### config.mk
export PLATFORM = ihp-sg13g2
export DESIGN_NAME = rr_arb_mux_flat
export DESIGN_NICKNAME = d
export VERILOG_FILES = /design/src/rtl/rr_arb_mux_if.sv /design/src/rtl/rr_arb_mux.sv /design/src/flat_wrapper.sv
export SDC_FILE = /design/constraint.sdc
export NUM_CORES = 1
export LEC_CHECK = 0
export ABC_AREA = 1
export CELL_PAD_IN_SITES_DETAIL_PLACEMENT = 1
export CELL_PAD_IN_SITES_GLOBAL_PLACEMENT = 1
export CORE_MARGIN = 20
export CORE_UTILIZATION = 48
export DETAILED_ROUTE_END_ITERATION = 10
export DONT_BUFFER_PORTS = 1
export GPL_ROUTABILITY_DRIVEN = 0
export PLACE_DENSITY = 0.88
export SLEW_MARGIN = 5
export SYNTH_ARGS = -nofsm -noshare
export SYNTH_HDL_FRONTEND = slang
export SYNTH_SLANG_ARGS = --single-unit
### constraint.sdc
create_clock -name clk -period 3 [get_ports clk]
set_input_delay 0.6 -clock clk [delete_from_list [all_inputs] [get_ports clk]]
set_output_delay 0.6 -clock clk [all_outputs]
set_load 0.02 [all_outputs]
### src/rtl/rr_arb_mux_if.sv
// rr_arb_mux_if: channel-side and output-side bundle for rr_arb_mux.
// slave = arbiter side, master = traffic source / sink side.
interface rr_arb_mux_if #(
  parameter int WIDTH = 32,
  parameter int NCH   = 4,
  parameter int SEL_W = 2
);
  logic [NCH*WIDTH-1:0] in_data;
  logic [NCH-1:0]       in_valid;
  logic [NCH-1:0]       in_ready;
  logic                 mode;
  logic [SEL_W-1:0]     sel;
  logic [WIDTH-1:0]     out_data;
  logic [SEL_W-1:0]     out_sel;
  logic                 out_valid;
  logic                 out_ready;

  modport slave (
    input  in_data, in_valid, mode, sel, out_ready,
    output in_ready, out_data, out_sel, out_valid
  );

  modport master (
    output in_data, in_valid, mode, sel, out_ready,
    input  in_ready, out_data, out_sel, out_valid
  );
endinterface

### src/rtl/rr_arb_mux.sv
// rr_arb_mux: NCH-way round-robin / static-select arbiter into a
// one-entry registered output (OUT_DATA/OUT_SEL/OUT_VALID).
// Ports: clk, rst_n (async, active low), bus (rr_arb_mux_if.slave):
//   in_data/in_valid/in_ready per channel, mode (0 rr, 1 static),
//   sel, out_data/out_sel/out_valid/out_ready.
// Option: RR_ARB_MUX_STAT_EN adds grant_cnt[15:0] transfer counter.
module rr_arb_mux #(
  parameter int WIDTH = 32,
  parameter int NCH   = 4,
  parameter int SEL_W = 2
) (
  input  logic         clk,
  input  logic         rst_n,
  rr_arb_mux_if.slave  bus
`ifdef RR_ARB_MUX_STAT_EN
  ,
  output logic [15:0]  grant_cnt
`endif
);

  localparam logic [SEL_W:0] NCH_W = (SEL_W+1)'(NCH);
  localparam logic [SEL_W-1:0] LAST = SEL_W'(NCH - 1);

  logic [SEL_W-1:0] ptr;
  logic [SEL_W-1:0] ptr_nxt;
  logic [SEL_W-1:0] rr_idx;
  logic [SEL_W-1:0] gnt_idx;
  logic [SEL_W:0]   cand;
  logic             rr_hit;
  logic             st_hit;
  logic             load;
  logic             gnt;
  logic [WIDTH-1:0] gnt_data;

  // Rotating search from ptr; the extra bit keeps ptr+i from
  // overflowing before the modulo fold.
  always_comb begin
    rr_hit = 1'b0;
    rr_idx = '0;
    cand   = '0;
    for (int i = 0; i < NCH; i++) begin
      cand = {1'b0, ptr} + (SEL_W+1)'(i);
      if (cand >= NCH_W)
        cand = cand - NCH_W;
      if (!rr_hit && bus.in_valid[cand[SEL_W-1:0]]) begin
        rr_hit = 1'b1;
        rr_idx = cand[SEL_W-1:0];
      end
    end
  end

  // Compare against each real channel so sel >= NCH never hits.
  always_comb begin
    st_hit = 1'b0;
    for (int c = 0; c < NCH; c++) begin
      if (bus.sel == SEL_W'(c) && bus.in_valid[c])
        st_hit = 1'b1;
    end
  end

  assign load    = !bus.out_valid || bus.out_ready;
  assign gnt_idx = bus.mode ? bus.sel : rr_idx;
  assign gnt     = rst_n && load && (bus.mode ? st_hit : rr_hit);
  assign ptr_nxt = (rr_idx == LAST) ? '0 : rr_idx + SEL_W'(1);

  always_comb begin
    bus.in_ready = '0;
    gnt_data     = '0;
    for (int c = 0; c < NCH; c++) begin
      if (gnt_idx == SEL_W'(c)) begin
        bus.in_ready[c] = gnt;
        gnt_data        = bus.in_data[c*WIDTH +: WIDTH];
      end
    end
  end

  always_ff @(posedge clk or negedge rst_n) begin
    if (!rst_n) begin
      bus.out_data  <= '0;
      bus.out_sel   <= '0;
      bus.out_valid <= 1'b0;
      ptr           <= '0;
    end else if (load) begin
      if (gnt) begin
        bus.out_data  <= gnt_data;
        bus.out_sel   <= gnt_idx;
        bus.out_valid <= 1'b1;
        if (!bus.mode)
          ptr <= ptr_nxt;
      end else begin
        bus.out_valid <= 1'b0;
      end
    end
  end

`ifdef RR_ARB_MUX_STAT_EN
  always_ff @(posedge clk or negedge rst_n) begin
    if (!rst_n)
      grant_cnt <= '0;
    else if (gnt)
      grant_cnt <= grant_cnt + 16'd1;
  end
`endif

endmodule

### src/flat_wrapper.sv
// flat-port wrapper written by rule: the top's interface ports become plain ports
module rr_arb_mux_flat 
#(
  parameter int WIDTH = 32,
  parameter int NCH   = 4,
  parameter int SEL_W = 2
)
  (clk, rst_n, bus_in_data, bus_in_valid, bus_mode, bus_sel, bus_out_ready, bus_in_ready, bus_out_data, bus_out_sel, bus_out_valid);
  rr_arb_mux_if #(.WIDTH(WIDTH), .NCH(NCH), .SEL_W(SEL_W)) bus_i ();
  input  logic clk;
  input  logic rst_n;
  input wire logic [$bits(bus_i.in_data)-1:0] bus_in_data;
  input wire logic [$bits(bus_i.in_valid)-1:0] bus_in_valid;
  input wire logic [$bits(bus_i.mode)-1:0] bus_mode;
  input wire logic [$bits(bus_i.sel)-1:0] bus_sel;
  input wire logic [$bits(bus_i.out_ready)-1:0] bus_out_ready;
  output wire logic [$bits(bus_i.in_ready)-1:0] bus_in_ready;
  output wire logic [$bits(bus_i.out_data)-1:0] bus_out_data;
  output wire logic [$bits(bus_i.out_sel)-1:0] bus_out_sel;
  output wire logic [$bits(bus_i.out_valid)-1:0] bus_out_valid;
  assign bus_i.in_data = bus_in_data;
  assign bus_i.in_valid = bus_in_valid;
  assign bus_i.mode = bus_mode;
  assign bus_i.sel = bus_sel;
  assign bus_i.out_ready = bus_out_ready;
  assign bus_in_ready = bus_i.in_ready;
  assign bus_out_data = bus_i.out_data;
  assign bus_out_sel = bus_i.out_sel;
  assign bus_out_valid = bus_i.out_valid;
  rr_arb_mux #(.WIDTH(WIDTH), .NCH(NCH), .SEL_W(SEL_W)) u_core (.clk(clk), .rst_n(rst_n), .bus(bus_i));
endmodule
### ihp-sg13g2_excerpts/config.mk
# From ihp-sg13g2/config.mk (excerpt)
# The design's config.mk overrides what is set with ?=.
export DONT_USE_CELLS += \
sg13g2_lgcp_1 \
sg13g2_sighold \
sg13g2_slgcp_1 \
sg13g2_dfrbp_2
export IO_PLACER_V ?= Metal2
export IO_PLACER_H ?= Metal3
export MIN_ROUTING_LAYER    ?= Metal2
export MAX_ROUTING_LAYER    ?= Metal5
### ihp-sg13g2_excerpts/tech.lef
# From ihp-sg13g2/lef/sg13g2_tech.lef (excerpt)
LAYER Metal2
  TYPE ROUTING ;
  DIRECTION VERTICAL ;
  PITCH 0.48 ;
  WIDTH 0.20 ;
END Metal2
LAYER Metal3
  TYPE ROUTING ;
  DIRECTION HORIZONTAL ;
  PITCH 0.42 ;
  WIDTH 0.20 ;
END Metal3
LAYER Metal4
  TYPE ROUTING ;
  DIRECTION VERTICAL ;
  PITCH 0.48 ;
  WIDTH 0.20 ;
END Metal4
LAYER Metal5
  TYPE ROUTING ;
  DIRECTION HORIZONTAL ;
  PITCH 0.42 ;
  WIDTH 0.20 ;
END Metal5
# From ihp-sg13g2/lef/sg13g2_stdcell.lef (excerpt)
SITE CoreSite
  CLASS CORE ;
  SIZE 0.48 BY 3.78 ;
END CoreSite
### ihp-sg13g2_excerpts/setRC.tcl
# From ihp-sg13g2/setRC.tcl (excerpt)
# kohm/um and pF/um, for estimates until the routed wires are extracted.
set_layer_rc -layer Metal2 -resistance 2.53519E-03 -capacitance 1.69121E-04
set_layer_rc -layer Metal3 -resistance 1.54329E-03 -capacitance 1.82832E-04
set_layer_rc -layer Metal4 -resistance 6.31424E-04 -capacitance 1.66454E-04
set_layer_rc -layer Metal5 -resistance 6.84051E-04 -capacitance 8.57431E-05
set_wire_rc -signal -resistance 2.07259E-03 -capacitance 1.73072E-04
set_wire_rc -clock -resistance 2.48603E-03 -capacitance 1.44812E-04
### ihp-sg13g2_excerpts/cells.lib
/* Excerpt of the cell library that the flow read, with its values unchanged. Cells: for some kinds
   of gate, the type with the most total area after synthesis of run 1. It also covers part of the
   worst setup path after layout of run 1. Some of that path's arcs have their delay table, in full.
   The other tables are samples, cut to their first index points. Everything else is left out. */
/* ihp-sg13g2/lib/sg13g2_stdcell_typ_1p20V_25C.lib */
library (sg13g2_stdcell_typ_1p20V_25C) {
  delay_model : table_lookup;
  capacitive_load_unit (1,pf);
  leakage_power_unit : "1pW";
  time_unit : "1ns";
  voltage_unit : "1V";
  input_threshold_pct_fall : 50;
  input_threshold_pct_rise : 50;
  nom_temperature : 25;
  nom_voltage : 1.2;
  output_threshold_pct_fall : 50;
  output_threshold_pct_rise : 50;
  slew_lower_threshold_pct_fall : 20;
  slew_lower_threshold_pct_rise : 20;
  slew_upper_threshold_pct_fall : 80;
  slew_upper_threshold_pct_rise : 80;
  operating_conditions (sg13g2_stdcell_typ_1p20V_25C) {
    process : 1;
    temperature : 25;
    voltage : 1.2;
  }
  power_lut_template (POWER_7x7ds1) {
    variable_1 : input_transition_time;
    variable_2 : total_output_net_capacitance;
  }
  lu_table_template (TIMING_DELAY_7x7ds1) {
    variable_1 : input_net_transition;
    variable_2 : total_output_net_capacitance;
  }
  power_lut_template (passive_POWER_7x1ds1) {
    variable_1 : input_transition_time;
  }
  cell (sg13g2_a21oi_1) {
    area : 9.072;
    cell_leakage_power : 114.477;
    pin (Y) {
      direction : "output";
      function : "!((A1*A2)+B1)";
    }
    pin (A1) {
      direction : "input";
      capacitance : 0.00301392;
    }
    pin (A2) {
      direction : "input";
      capacitance : 0.00304949;
    }
    pin (B1) {
      direction : "input";
      capacitance : 0.00287829;
    }
  }
  cell (sg13g2_buf_2) {
    area : 9.072;
    cell_leakage_power : 181.545;
    pin (X) {
      direction : "output";
      function : "A";
    }
    pin (A) {
      direction : "input";
      capacitance : 0.00261926;
    }
  }
  cell (sg13g2_dfrbpq_1) {
    area : 48.9888;
    cell_leakage_power : 510.516;
    pin (Q) {
      direction : "output";
      function : "IQ";
    }
    pin (CLK) {
      direction : "input";
      capacitance : 0.00276968;
      internal_power () {
        rise_power (passive_POWER_7x1ds1) {
          index_1 ("0.0186, 0.0966");
          values ( \
            "0.0110468, 0.0106605" \
          );
        }
      }
    }
    pin (D) {
      direction : "input";
      capacitance : 0.00141962;
    }
    pin (RESET_B) {
      direction : "input";
      capacitance : 0.00508666;
    }
    ff (IQ,IQN) {
      clear : "RESET_B'";
      clocked_on : "CLK";
      next_state : "D";
    }
  }
  cell (sg13g2_nand2_1) {
    area : 7.2576;
    pin (Y) {
      direction : "output";
      function : "!(A*B)";
      timing () {
        related_pin : "A";
        timing_sense : negative_unate;
        timing_type : combinational;
        cell_rise (TIMING_DELAY_7x7ds1) {
          index_1 ("0.0186, 0.0966, 0.174, 0.3294, 0.6408, 1.263, 2.5074");
          index_2 ("0.001, 0.0234, 0.039, 0.0648, 0.108, 0.18, 0.3");
          values ( \
            "0.022718, 0.0868603, 0.130096, 0.20142, 0.320847, 0.520133, 0.85146", \
            "0.0437056, 0.129513, 0.174291, 0.246105, 0.365471, 0.565524, 0.89649", \
            "0.0541793, 0.163308, 0.213434, 0.287968, 0.407899, 0.606988, 0.938816", \
            "0.0673349, 0.215685, 0.278617, 0.36541, 0.493274, 0.695091, 1.0268", \
            "0.0822709, 0.29173, 0.37664, 0.49014, 0.644312, 0.865312, 1.20561", \
            "0.0964593, 0.388683, 0.511224, 0.665425, 0.871485, 1.1448, 1.53076", \
            "0.10454, 0.507495, 0.681373, 0.905076, 1.19194, 1.56387, 2.05647" \
          );
        }
      }
    }
    pin (A) {
      direction : "input";
      capacitance : 0.00288593;
    }
    pin (B) {
      direction : "input";
      capacitance : 0.00297812;
    }
  }
  cell (sg13g2_nand3_1) {
    area : 9.072;
    cell_leakage_power : 87.1848;
    pin (Y) {
      direction : "output";
      function : "!(A*B*C)";
      internal_power () {
        related_pin : "C";
        rise_power (POWER_7x7ds1) {
          index_1 ("0.0186, 0.0966, 0.174");
          index_2 ("0.001, 0.0234, 0.039");
          values ( \
            "0.00232837, 0.00234017, 0.00230095", \
            "0.00211818, 0.00223454, 0.0022288", \
            "0.00217747, 0.0021787, 0.00221017" \
          );
        }
      }
    }
    pin (A) {
      direction : "input";
      capacitance : 0.00287977;
    }
    pin (B) {
      direction : "input";
      capacitance : 0.00300949;
    }
    pin (C) {
      direction : "input";
      capacitance : 0.00297917;
    }
  }
  cell (sg13g2_nor2_1) {
    area : 7.2576;
    cell_leakage_power : 82.9235;
    pin (Y) {
      direction : "output";
      function : "!(A+B)";
      timing () {
        related_pin : "B";
        timing_sense : negative_unate;
        timing_type : combinational;
        cell_rise (TIMING_DELAY_7x7ds1) {
          index_1 ("0.0186, 0.0966, 0.174, 0.3294, 0.6408, 1.263, 2.5074");
          index_2 ("0.001, 0.0234, 0.039, 0.0648, 0.108, 0.18, 0.3");
          values ( \
            "0.0354437, 0.167884, 0.257977, 0.406183, 0.654438, 1.06774, 1.75696", \
            "0.0583183, 0.203188, 0.293381, 0.442158, 0.690831, 1.10461, 1.79402", \
            "0.0706742, 0.236449, 0.327929, 0.476635, 0.725244, 1.14, 1.82824", \
            "0.0875366, 0.294866, 0.395804, 0.54924, 0.798443, 1.21217, 1.90141", \
            "0.110238, 0.382659, 0.507416, 0.682432, 0.944948, 1.36212, 2.05097", \
            "0.139966, 0.503209, 0.664244, 0.885028, 1.19355, 1.64636, 2.34522", \
            "0.178398, 0.659607, 0.878351, 1.16965, 1.5666, 2.11326, 2.89652" \
          );
        }
      }
    }
    pin (A) {
      direction : "input";
      capacitance : 0.00304068;
    }
    pin (B) {
      direction : "input";
      capacitance : 0.00291906;
    }
  }
}
# Cells and area after synthesis of run 1, for the excerpt's cell types
[synth_cell_usage]
columns = ["cell_type", "count", "area_um2"]
rows = [
  ["dfrbpq_1", 37, 1812.6],
  ["nand3_1", 91, 825.6],
  ["nand2_1", 93, 675.0],
  ["nor2_1", 74, 537.1],
  ["a21oi_1", 20, 181.4],
  ["buf_2", 10, 90.7],
  ["types not in the excerpt (15)", 112, 1027.0],
  ["total", 437, 5149.3],
]

# Worst setup path after layout of run 1, arc by arc
# With extracted wires. A load is pins plus wire; the timer also models wire resistance, so a delay can differ from the table's value at that load.
[layout_launch]
path_kind = "reg-to-output"
launch_clk_at_ns = 0.2193
[layout_path_arcs]
columns = ["cell_type", "arc", "edge_in_out", "wire_delay_in_ns", "in_slew_ns", "load_pF", "arc_delay_ns", "out_arrival_ns"]
rows = [
  ["dfrbpq_1", "CLK -> Q", "rise -> rise", 0.0000, 0.0388, 0.0416, 0.2816, 0.5009],
  ["buf_1", "A -> X", "rise -> rise", 0.0008, 0.1737, 0.0286, 0.1850, 0.6866],
  ["nand2_1", "B -> Y", "rise -> fall", 0.0002, 0.1229, 0.0093, 0.1057, 0.7926],
  ["a21oi_1", "A2 -> Y", "fall -> rise", 0.0001, 0.0728, 0.0178, 0.1758, 0.9685],
  ["inv_1", "A -> Y", "rise -> fall", 0.0001, 0.1720, 0.0052, 0.0692, 1.0378],
  ["o21ai_1", "B1 -> Y", "fall -> rise", 0.0000, 0.0477, 0.0041, 0.0468, 1.0846],
  ["nand2_1", "B -> Y", "rise -> fall", 0.0000, 0.0821, 0.0095, 0.0942, 1.1789],
  ["nor2_1", "B -> Y", "fall -> rise", 0.0001, 0.0690, 0.0103, 0.1085, 1.2875],
  ["nand2_1", "A -> Y", "rise -> fall", 0.0001, 0.1058, 0.0034, 0.0670, 1.3546],
  ["nand2_1", "A -> Y", "fall -> rise", 0.0000, 0.0470, 0.0400, 0.1485, 1.5032],
  ["nand2_1", "B -> Y", "rise -> fall", 0.0010, 0.1714, 0.0206, 0.1799, 1.6841],
  ["nor2_1", "B -> Y", "fall -> rise", 0.0002, 0.1530, 0.0045, 0.0922, 1.7764],
  ["buf_2", "A -> X", "rise -> rise", 0.0000, 0.0765, 0.0223, 0.1167, 1.8932],
]
[layout_path_end]
t_arrival_ns = 1.8935
required_ns = 2.4000
path_slack_ns = 0.5065

==> metrics, run 1 <==
Power Total about 2.4 mW; drt initial violations 162; post-route ant nets 0; Post-DP Area approximately 0.0052 sq mm; fin crit share between 80 and 90%; H-tree depth 3; Max IR drop VDD 0.00712 V; Leak about 270 nW; largest net degree at the start of global routing 39; Port Buffers 0; dominant synthesized flop cell dfrbpq_1; Initial Utilization between 50% and 60%; CTS Buf Count 9; max-fanout violation count 0; sequential fraction of the synthesis area 35.2%; number of hold buffers added after cts 0; Cells after Synth between 400 and 500; number of vias per cell 6.36; clock insertion delay at the later pin of the skew report 0.22 ns; vias in the first global route 2,941; Die Area 0.0206 sq mm; Core Rows 26; Tmin final 2.49 ns; Finished Cell Area 0.00533 sq mm; DRC violations left 0; min-delay worst type flip-flop to flip-flop; Critical Path End Type primary output; Syn Nets 575; Die X 144 um; total clock sinks 37; IO Pins 177; commonest non-fill, non-tap cells in the layout nand2_1, nand3_1, nor2_1, nor2b_1, buf_1; Area growth syn-to-layout 3.59%; Max Transition Viols Final 0; first-pass GRT wire length 22,000 um; PostCTS Resize Cnt 0; crit path DAT 1.89 ns; Netlist cell types 21; power per cell area 452 mW/mm^2; worst-margin pin slew 0.275 ns; register bit total from synthesis 37; Critical Path Fanout Max 8; # setup viols final 0; # nets final 601; share of post-route cells with drive strength above 1 about 3.7%; Max Cap Violations 0; unrepaired setup endpoints after global routing false; startpoint types flip-flop; WS Path Type flip-flop to primary output; Clock Skew 0.00521 ns; gr ovfl total 0; headroom to the max-slew limit between 80% and 90%; setup_tns 0 ns; Pre-antenna DRT Iters 4; Fillers 799; synthesized area 0.00515 sq mm; Well-Tap Cells 0; CTS tree done; DP HPWL 13,000 um; clock transition at the registers of the reported paths 0.04 ns; n_diodes 0; Vias 2,953; Placed Cells incl. Taps ~450; chip height approximately 140 um; Ys Warns 1; drt wl/cell approximately 33 um; Critical Path RT between 2 and 2.5 ns; initial antenna violation count 0; most common cell after layout, fill and taps aside nand2_1; Achievable Freq about 0.40 GHz; routed wire length 15,300 um; # Post-CTS Setup Buffers 0; Post-Layout Cell Count 464; total track usage 9.97%; Core Area 0.0101 sq mm; Syn Area/Cell roughly 12 sq um; status finished, final reports clean; Max clock buf depth 2; Root Driver buf_4; Fin. Hold Viols 0
[cell families (layout without fill, tap and decap cells)]
| kind of cell | count (synthesis) | in the layout | synth area share [%] |
|---|---|---|---|
| xor+xnor | 3 | 3 | 0.846 |
| simple gates | 329 | 329 | 52.3 |
| flops | 37 | 37 | 35.2 |
| buf+inv | 42 | 69 | 7.05 |
| compound gates | 26 | 26 | 4.58 |
[cell type report]
type | count | area (sq um) | area share [%]
clock inverters | 3 | 16.3 | 0.306
clock buffers | 9 | 131 | 2.45
flip-flops and latches | 37 | 1810 | 34.0
inverters | 16 | 102 | 1.90
multi-input cells | 358 | 2970 | 55.7
repair buffers | 41 | 299 | 5.61
[layer usage]
layer,GRT usage (%),wire length [um]
Metal2,27.1,8380
Metal3,14.0,6300
Metal4,0.506,612
Metal5,0,0
[cell usage after synthesis (all sizes together) (6+ instances only)]
cell     n  area share (%)
dfrbpq  37              35
o21ai    6             1.1
nand2b   8             1.4
nor2    78              11
nand3   91              16
a21oi   20             3.5
nor3    10             1.8
inv     16             2.0
nand2   94              13
nor2b   46             8.1
buf     26             5.1
[critical path, cell delays in order (launching register included)]
cell and delay (ns):
dfrbpq_1 0.28, buf_1 0.18, nand2_1 0.11, a21oi_1 0.18, inv_1 0.07, o21ai_1 0.05, nand2_1 0.09, nor2_1 0.11
nand2_1 0.07, nand2_1 0.15, nand2_1 0.18, nor2_1 0.09, buf_2 0.12
[state kept, by name, indices dropped and copies added, names as in the netlist]
signal                cells
u_core.bus.out_valid      1
u_core.ptr                2
u_core.bus.out_data      32
u_core.bus.out_sel        2
[through the flow]
step	utilization [%]	setup WS (ns)	hold WS [ns]
after CTS	52.6	0.484	0.381
after global placement	51.1	0.668	0.365
final	52.6	0.506	0.377
after global routing	52.6	0.228	0.400
after detailed placement	51.1	0.588	0.368
after floorplan	-	0.785	0.331
[path summary, 6_finish.rpt]
check	from	endpoint	slack, ns	depth (start not counted)
setup / recovery	u_core.ptr[0]	bus_in_ready[1]	0.51	12
min in group asynchronous	rst_n	u_core.bus.out_data[0]	0.47	0
setup reg to reg	u_core.ptr[0]	u_core.bus.out_data[21]	0.71	16
hold / removal	u_core.bus.out_data[15]	u_core.bus.out_data[15]	0.38	2
hold reg to reg	u_core.bus.out_data[15]	u_core.bus.out_data[15]	0.38	2
max in group asynchronous	rst_n	u_core.bus.out_data[15]	2.49	0
[report_power, final]
part           switching [mW]  internal, mW  total [mW]
registers               0.256         0.982        1.24
logic                   0.596         0.347       0.943
clock network           0.119         0.113       0.232
Note: power is estimated with default switching activity, not from simulation.
==> run 2: changes to the inputs <==
--- a/config.mk
+++ b/config.mk
@@ -5,15 +5,15 @@
 export SDC_FILE = /design/constraint.sdc
 export NUM_CORES = 1
 export LEC_CHECK = 0
-export ABC_AREA = 1
+export ABC_AREA = 0
 export CELL_PAD_IN_SITES_DETAIL_PLACEMENT = 1
 export CELL_PAD_IN_SITES_GLOBAL_PLACEMENT = 1
 export CORE_MARGIN = 20
-export CORE_UTILIZATION = 48
+export CORE_UTILIZATION = 49
 export DETAILED_ROUTE_END_ITERATION = 10
 export DONT_BUFFER_PORTS = 1
 export GPL_ROUTABILITY_DRIVEN = 0
-export PLACE_DENSITY = 0.88
+export PLACE_DENSITY = 0.84
 export SLEW_MARGIN = 5
 export SYNTH_ARGS = -nofsm -noshare
 export SYNTH_HDL_FRONTEND = slang
==> constraint.sdc (replaced) <==
create_clock -name clk -period 2.5 [get_ports clk]
set_input_delay 0.5 -clock clk [delete_from_list [all_inputs] [get_ports clk]]
set_output_delay 0.5 -clock clk [all_outputs]
set_load 0.02 [all_outputs]
==> run 2 against run 1 <==
Against the previous run: first-iteration DRC count grew 94%; sequential share of layout area decreased by 5.5 points; combinational power fell by 11%; clock power increased by 28%; highest routed layer is now Metal5.
==> metrics, run 2 <==
status finished, final reports clean; CP max stage delay 0.29 ns (about the same); dominant synthesized flop cell dfrbpq_1; max reg flops 32 (unchanged); clock transition at the registers of the reported paths 0.05 ns (about the same); unrepaired setup endpoints after global routing false; Syn Area/Cell 15.5 sq um (+31%); FF-to-FF setup slack 0.62 ns (-0.09 ns); Reg-to-Reg End u_core.bus.out_data[12]; DP HPWL 15,500 um (+19%); R2R Path Start u_core.ptr[1]; first-pass GRT wire length 28,400 um (+29%); Largest regs u_core.bus.out_data x32, u_core.bus.out_sel x2, u_core.ptr x2; worst path cell trace mux4_1 -> o21ai_1 -> buf_1 -> nor2_1; Max IR drop VDD 0.00459 V (-36%); most instantiated cells after synthesis a22oi_1, mux2_1, inv_1; Cells after Synth 424 (-3.0%); vias in the first global route 3,471 (+18%); Synth area leader dfrbpq_1; CTS Buf Count 9 (unchanged); sequential fraction of the synthesis area 27.6% (-7.6 points); main area contributors after synthesis dfrbpq_1, mux2_1, a22oi_1; fin crit share 78.7%; CTS tree done; Ys Warns 1 (unchanged); Core Rows 29 (+12%); setup_tns 0 ns (unchanged); Most flops, register u_core.bus.out_data; Achievable Freq 0.508 GHz; Clock Skew 0.00675 ns (+0.00154 ns); drt wl/cell 46.1 um (+40%); Core Area 0.0126 sq mm (+25%); Die Area 0.0242 sq mm (+18%); crit path DAT 1.47 ns (-0.42 ns); commonest non-fill, non-tap cells in the layout a22oi_1, mux2_1, inv_1, buf_1, dfrbpq_1; Critical Path Fanout Max 38 (+30); IO Pins 177 (unchanged); Vias 3,563 (+21%); chip height 156 um (+8.5%); CP max-delay cell mux4_1; Well-Tap Cells 0 (unchanged); PostCTS Resize Cnt 0 (unchanged); post-route ant nets 0 (unchanged); Post-Layout Cell Count 428 (-7.8%); Area growth syn-to-layout -2.85%; register bit total from synthesis 37 (unchanged); worst-margin pin slew 0.279 ns (+0.00417 ns); largest net degree at the start of global routing 58 (+49%); Fin. Hold Viols 0 (unchanged); # Post-CTS Setup Buffers 0 (unchanged); Max Transition Viols Final 0 (unchanged); headroom to the max-slew limit 88.9% (-0.17 points); pre-CTS setup slack 0.374 ns (-0.214 ns); Placed Cells incl. Taps 416 (-8.0%); H-tree depth 3 (unchanged); number of vias per cell 8.32 (+31%); Critical Path RT 2.00 ns (-0.40 ns); Root Driver buf_4; worst setup slack after layout 0.533 ns (+0.0267 ns); top-count cell post-synth a22oi_1; WS Path Type primary input to primary output; Netlist cell types 28 (+33%); power per cell area 377 mW/mm^2 (-17%); drt initial violations 315 (+94%); Tmin final 1.97 ns; synthesized area 0.00656 sq mm (+27%); clock insertion delay at the later pin of the skew report 0.22 ns (about the same); routed wire length 19,700 um (+29%); total clock sinks 37 (unchanged); Worst R2R Path Depth 9 (-7); Die X 156 um (+8.5%); n_diodes 0 (unchanged); Max Cap Violations 0 (unchanged); Pre-antenna DRT Iters 4 (unchanged); final hold slack 0.368 ns (-0.00881 ns); post-synth top area share 27.6% (-7.6 points); crit path launch bus_sel[0]; gr ovfl total 0 (unchanged); Max clock buf depth 2 (unchanged); initial antenna violation count 0 (unchanged); max-fanout violation count 0 (unchanged); min-delay worst type primary input to asynchronous set/reset pin; total track usage 10.8% (+0.78 points); share of post-route cells with drive strength above 1 3.74% (+0.075 points); Initial Utilization 52.0% (+1.2 points); number of hold buffers added after cts 0 (unchanged); # nets final 565 (-6.0%); DRC violations left 0 (unchanged); Critical Path End Type primary output; startpoint types primary input; Syn Nets 562 (-2.3%); # setup viols final 0 (unchanged); Leak 380 nW (+41%); Port Buffers 0 (unchanged); most common cell after layout, fill and taps aside a22oi_1
==> run 2: changes by cell type after synthesis, sizes merged, moves of 19 or more <==
cell and delta:
nor2b -39, and2 +19, nand3 -90, inv +23, a22oi +84, nand2 -70
nor2 -65, buf +21, o21ai +20, mux2 +51
==> run 2: power breakdown <==
part / switching (mW) / internal (mW) / total [mW]
registers: 0.218 / 1.05 / 1.27
clock network: 0.161 / 0.136 / 0.298
logic: 0.445 / 0.391 / 0.836
total: 0.824 / 1.58 / 2.41
==> run 2: metal layers <==
metal   wire length [um]  track usage, %  up-vias
Metal5                 9               0        -
Metal4              1110           0.133        2
Metal3              8170            15.2      186
Metal2             10500            29.5     1738
Metal1                 -               -     1637
==> run 2: stage by stage <==
| stage | power (mW) | util (%) | instance area [sq um] |
|---|---|---|---|
| after floorplan | 2.01 | - | 6560 |
| after global placement | 2.07 | 49.3 | 6230 |
| after detailed placement | 2.12 | 49.3 | 6230 |
| after CTS | 2.42 | 50.5 | 6370 |
| after global routing | 2.54 | 50.5 | 6370 |
| final | 2.41 | 50.5 | 6370 |
==> run 2: cell type report <==
type                    instances  area [sq um]
clock buffers                   9           131
clock inverters                 3          16.3
fillers                       885          6250
inverters                      39           212
multi-input cells             301          3920
flip-flops and latches         37          1810
repair buffers                 39           287
==> run 2: worst max-delay path by stage <==
stage	end
3_3_place_gp	u_core.bus.out_data[11]
2_1_floorplan	bus_in_ready[1]
4_1_cts	bus_in_ready[0]
6_report	bus_in_ready[0]
5_1_grt	bus_in_ready[0]
3_5_place_dp	u_core.bus.out_data[12]
==> run 2: cells by family after synthesis <==
family	Yosys count	synth area share [%]
buffers and inverters	86	12.7
AO/OA/AOI/OAI	148	24.4
multiplexers	67	23.4
XOR/XNOR	1	0.221
AND/OR/NAND/NOR	85	11.7
flip-flops	37	27.6
==> run 2: worst max-delay path: cells and delay by family <==
family	cells	cell delay [ns]
AOI/OAI and AO/OA	1	0.27
buffers and inverters	1	0.23
muxes	1	0.29
and+or+nand+nor	1	0.17
==> run 3: changes to the inputs <==
--- a/config.mk
+++ b/config.mk
@@ -9,11 +9,11 @@
 export CELL_PAD_IN_SITES_DETAIL_PLACEMENT = 1
 export CELL_PAD_IN_SITES_GLOBAL_PLACEMENT = 1
 export CORE_MARGIN = 20
-export CORE_UTILIZATION = 49
+export CORE_UTILIZATION = 44
 export DETAILED_ROUTE_END_ITERATION = 10
 export DONT_BUFFER_PORTS = 1
 export GPL_ROUTABILITY_DRIVEN = 0
-export PLACE_DENSITY = 0.84
+export PLACE_DENSITY = 0.79
 export SLEW_MARGIN = 5
 export SYNTH_ARGS = -nofsm -noshare
 export SYNTH_HDL_FRONTEND = slang
==> constraint.sdc (replaced) <==
create_clock -name clk -period 1.8 [get_ports clk]
set_input_delay 0.36 -clock clk [delete_from_list [all_inputs] [get_ports clk]]
set_output_delay 0.36 -clock clk [all_outputs]
set_load 0.02 [all_outputs]
==> run 3 against run 2 <==
Against the previous run: sequential share of layout area down 0.43 points; count of clock-buffer cells in the layout unchanged; non-clock buffer count up 9; utilization down 5.1 points; routed wire length down 0.95%; clock skew about the same; register-to-register slack worse by 0.45 ns; hold slack worse by 0.13 ns.
==> metrics, run 3 (synthesis gave the netlist of run 2 again) <==
WS Path Type flip-flop to primary output; setup_tns 0 ns (unchanged); unrepaired setup endpoints after global routing false; power per cell area 518 mW/mm^2 (+37%); first-pass GRT wire length 28,300 um (-0.45%); Core Rows 31 (+6.9%); total clock sinks 37 (unchanged); Power Total 3.36 mW (+40%); Vias 3,465 (-2.8%); H-tree depth 3 (unchanged); Placed Cells incl. Taps 425 (+2.2%); Die Area 0.0263 sq mm (+8.4%); drt wl/cell 44.7 um (-3.0%); Well-Tap Cells 0 (unchanged); headroom to the max-slew limit 89.5% (+0.64 points); worst-margin pin slew 0.263 ns (-0.0161 ns); Fillers 1,015 (+15%); clock insertion delay at the later pin of the skew report 0.23 ns (about the same); CP max stage delay 0.24 ns (-0.05 ns); Metal2 Wirelength 10,500 um (+0.79%); clock transition at the registers of the reported paths 0.04 ns (about the same); Area growth syn-to-layout -1.27%; chip height 162 um (+4.1%); most used cell, CP nor2_1; Post-DP Area 0.00632 sq mm (+1.5%); PostCTS Resize Cnt 0 (unchanged); crit path DAT 1.33 ns (-0.14 ns); drt initial violations 207 (-34%); Max clock buf depth 2 (unchanged); # setup viols final 0 (unchanged); # Post-CTS Setup Buffers 0 (unchanged); pre-CTS setup slack 0.105 ns (-0.269 ns); Critical Path Fanout Max 6 (-84%); CP max-delay cell dfrbpq_1; DRC violations left 0 (unchanged); total track usage 9.76% (-1.0 points); Core Area 0.0143 sq mm (+13%); Fin. Hold Viols 0 (unchanged); Port Buffers 0 (unchanged); Max Transition Viols Final 0 (unchanged); Max IR drop VDD 0.00623 V (+36%); vias in the first global route 3,558 (+2.5%); Pre-antenna DRT Iters 4 (unchanged); CTS tree done; final hold slack 0.236 ns (-0.132 ns); Initial Utilization 45.9% (-6.0 points); commonest non-fill, non-tap cells in the layout a22oi_1, mux2_1, inv_1, buf_1, dfrbpq_1; status finished, final reports clean; gr ovfl total 0 (unchanged); initial antenna violation count 0 (unchanged); Largest regs u_core.bus.out_data x32, u_core.bus.out_sel x2, u_core.ptr x2; Finished Cell Area 0.00648 sq mm (+1.6%); Critical Path RT 1.44 ns (-0.56 ns); Reg area 0.00181 sq mm (about the same); Post-Layout Cell Count 437 (+2.1%); worst path cell trace nor2b_1 -> or4_1 -> and3_1 -> and2_2 -> nor2_1 -> nor2_1 -> buf_2; n_diodes 0 (unchanged); max-fanout violation count 0 (unchanged); Metal4 Routed Length 628 um (-43%); most common cell after layout, fill and taps aside a22oi_1; DP HPWL 15,500 um (about the same); fin crit share a little over nine tenths; Die X 162 um (+4.1%); # nets final 574 (+1.6%); Most flops, register u_core.bus.out_data; worst setup slack after layout 0.109 ns (-0.424 ns); Root Driver buf_4; Critical Path End Type primary output; routed wire length 19,600 um (-0.95%); share of post-route cells with drive strength above 1 6.41% (+2.7 points); largest net degree at the start of global routing 58 (unchanged); number of vias per cell 7.93 (-4.8%); IO Pins 177 (unchanged); area of the multi-input gates 0.00392 sq mm (+0.14%); post-route ant nets 0 (unchanged); Achievable Freq between 0.5 and 0.6 GHz; routed length on Metal3 8380 um (+2.6%); number of hold buffers added after cts 0 (unchanged); max reg flops 32 (unchanged); CTS Buf Count 9 (unchanged); min-delay worst type primary input to asynchronous set/reset pin; Tmin final approximately 1.7 ns; Max Cap Violations 0 (unchanged); final core utilization 45.3% (-5.1 points); Clock Skew 0.00689 ns (+0.000143 ns); startpoint types flip-flop; Leak 475 nW (+25%)
## run 3: power breakdown
group / switching [mW] / internal [mW] / total [mW]
Sequential: 0.301 / 1.47 / 1.77
Clock: 0.218 / 0.189 / 0.407
Combinational: 0.615 / 0.566 / 1.18
## run 3: routing by layer
layer | GRT usage, % | part of all wire, % | vias up
Metal5 | 0 | 0 | -
Metal4 | 0.0873 | 3.2 | 0
Metal3 | 14.6 | 43 | 112
Metal2 | 25.7 | 54 | 1697
Metal1 | - | - | 1656
## run 3: final cells by class
cell class	instances	share of cell area [%]
clock inverter	3	0.252
inverter	39	3.28
clock buffer	9	2.02
multi-input combinational	301	60.5
timing repair buffer	48	5.91
sequential	37	28.0
## run 3: worst max-delay path: cells and delay by family, from the launching register on
kind | cells | cell delay (ns)
buf+inv | 1 | 0.12
flops | 1 | 0.24
simple gates | 6 | 0.74
## run 3: final timing paths
kind                       slack [ns]                 endpoint  depth (start not counted)               startpoint
setup / recovery                 0.11          bus_in_ready[2]                          7            u_core.ptr[0]
hold / removal                   0.24   u_core.bus.out_data[1]                          0                    rst_n
setup reg to reg                 0.17  u_core.bus.out_data[13]                          8            u_core.ptr[0]
hold reg to reg                  0.37  u_core.bus.out_data[11]                          2  u_core.bus.out_data[11]
max in group asynchronous        1.52  u_core.bus.out_data[29]                          0                    rst_n
min in group clk                 0.27     u_core.bus.out_valid                          2            bus_out_ready
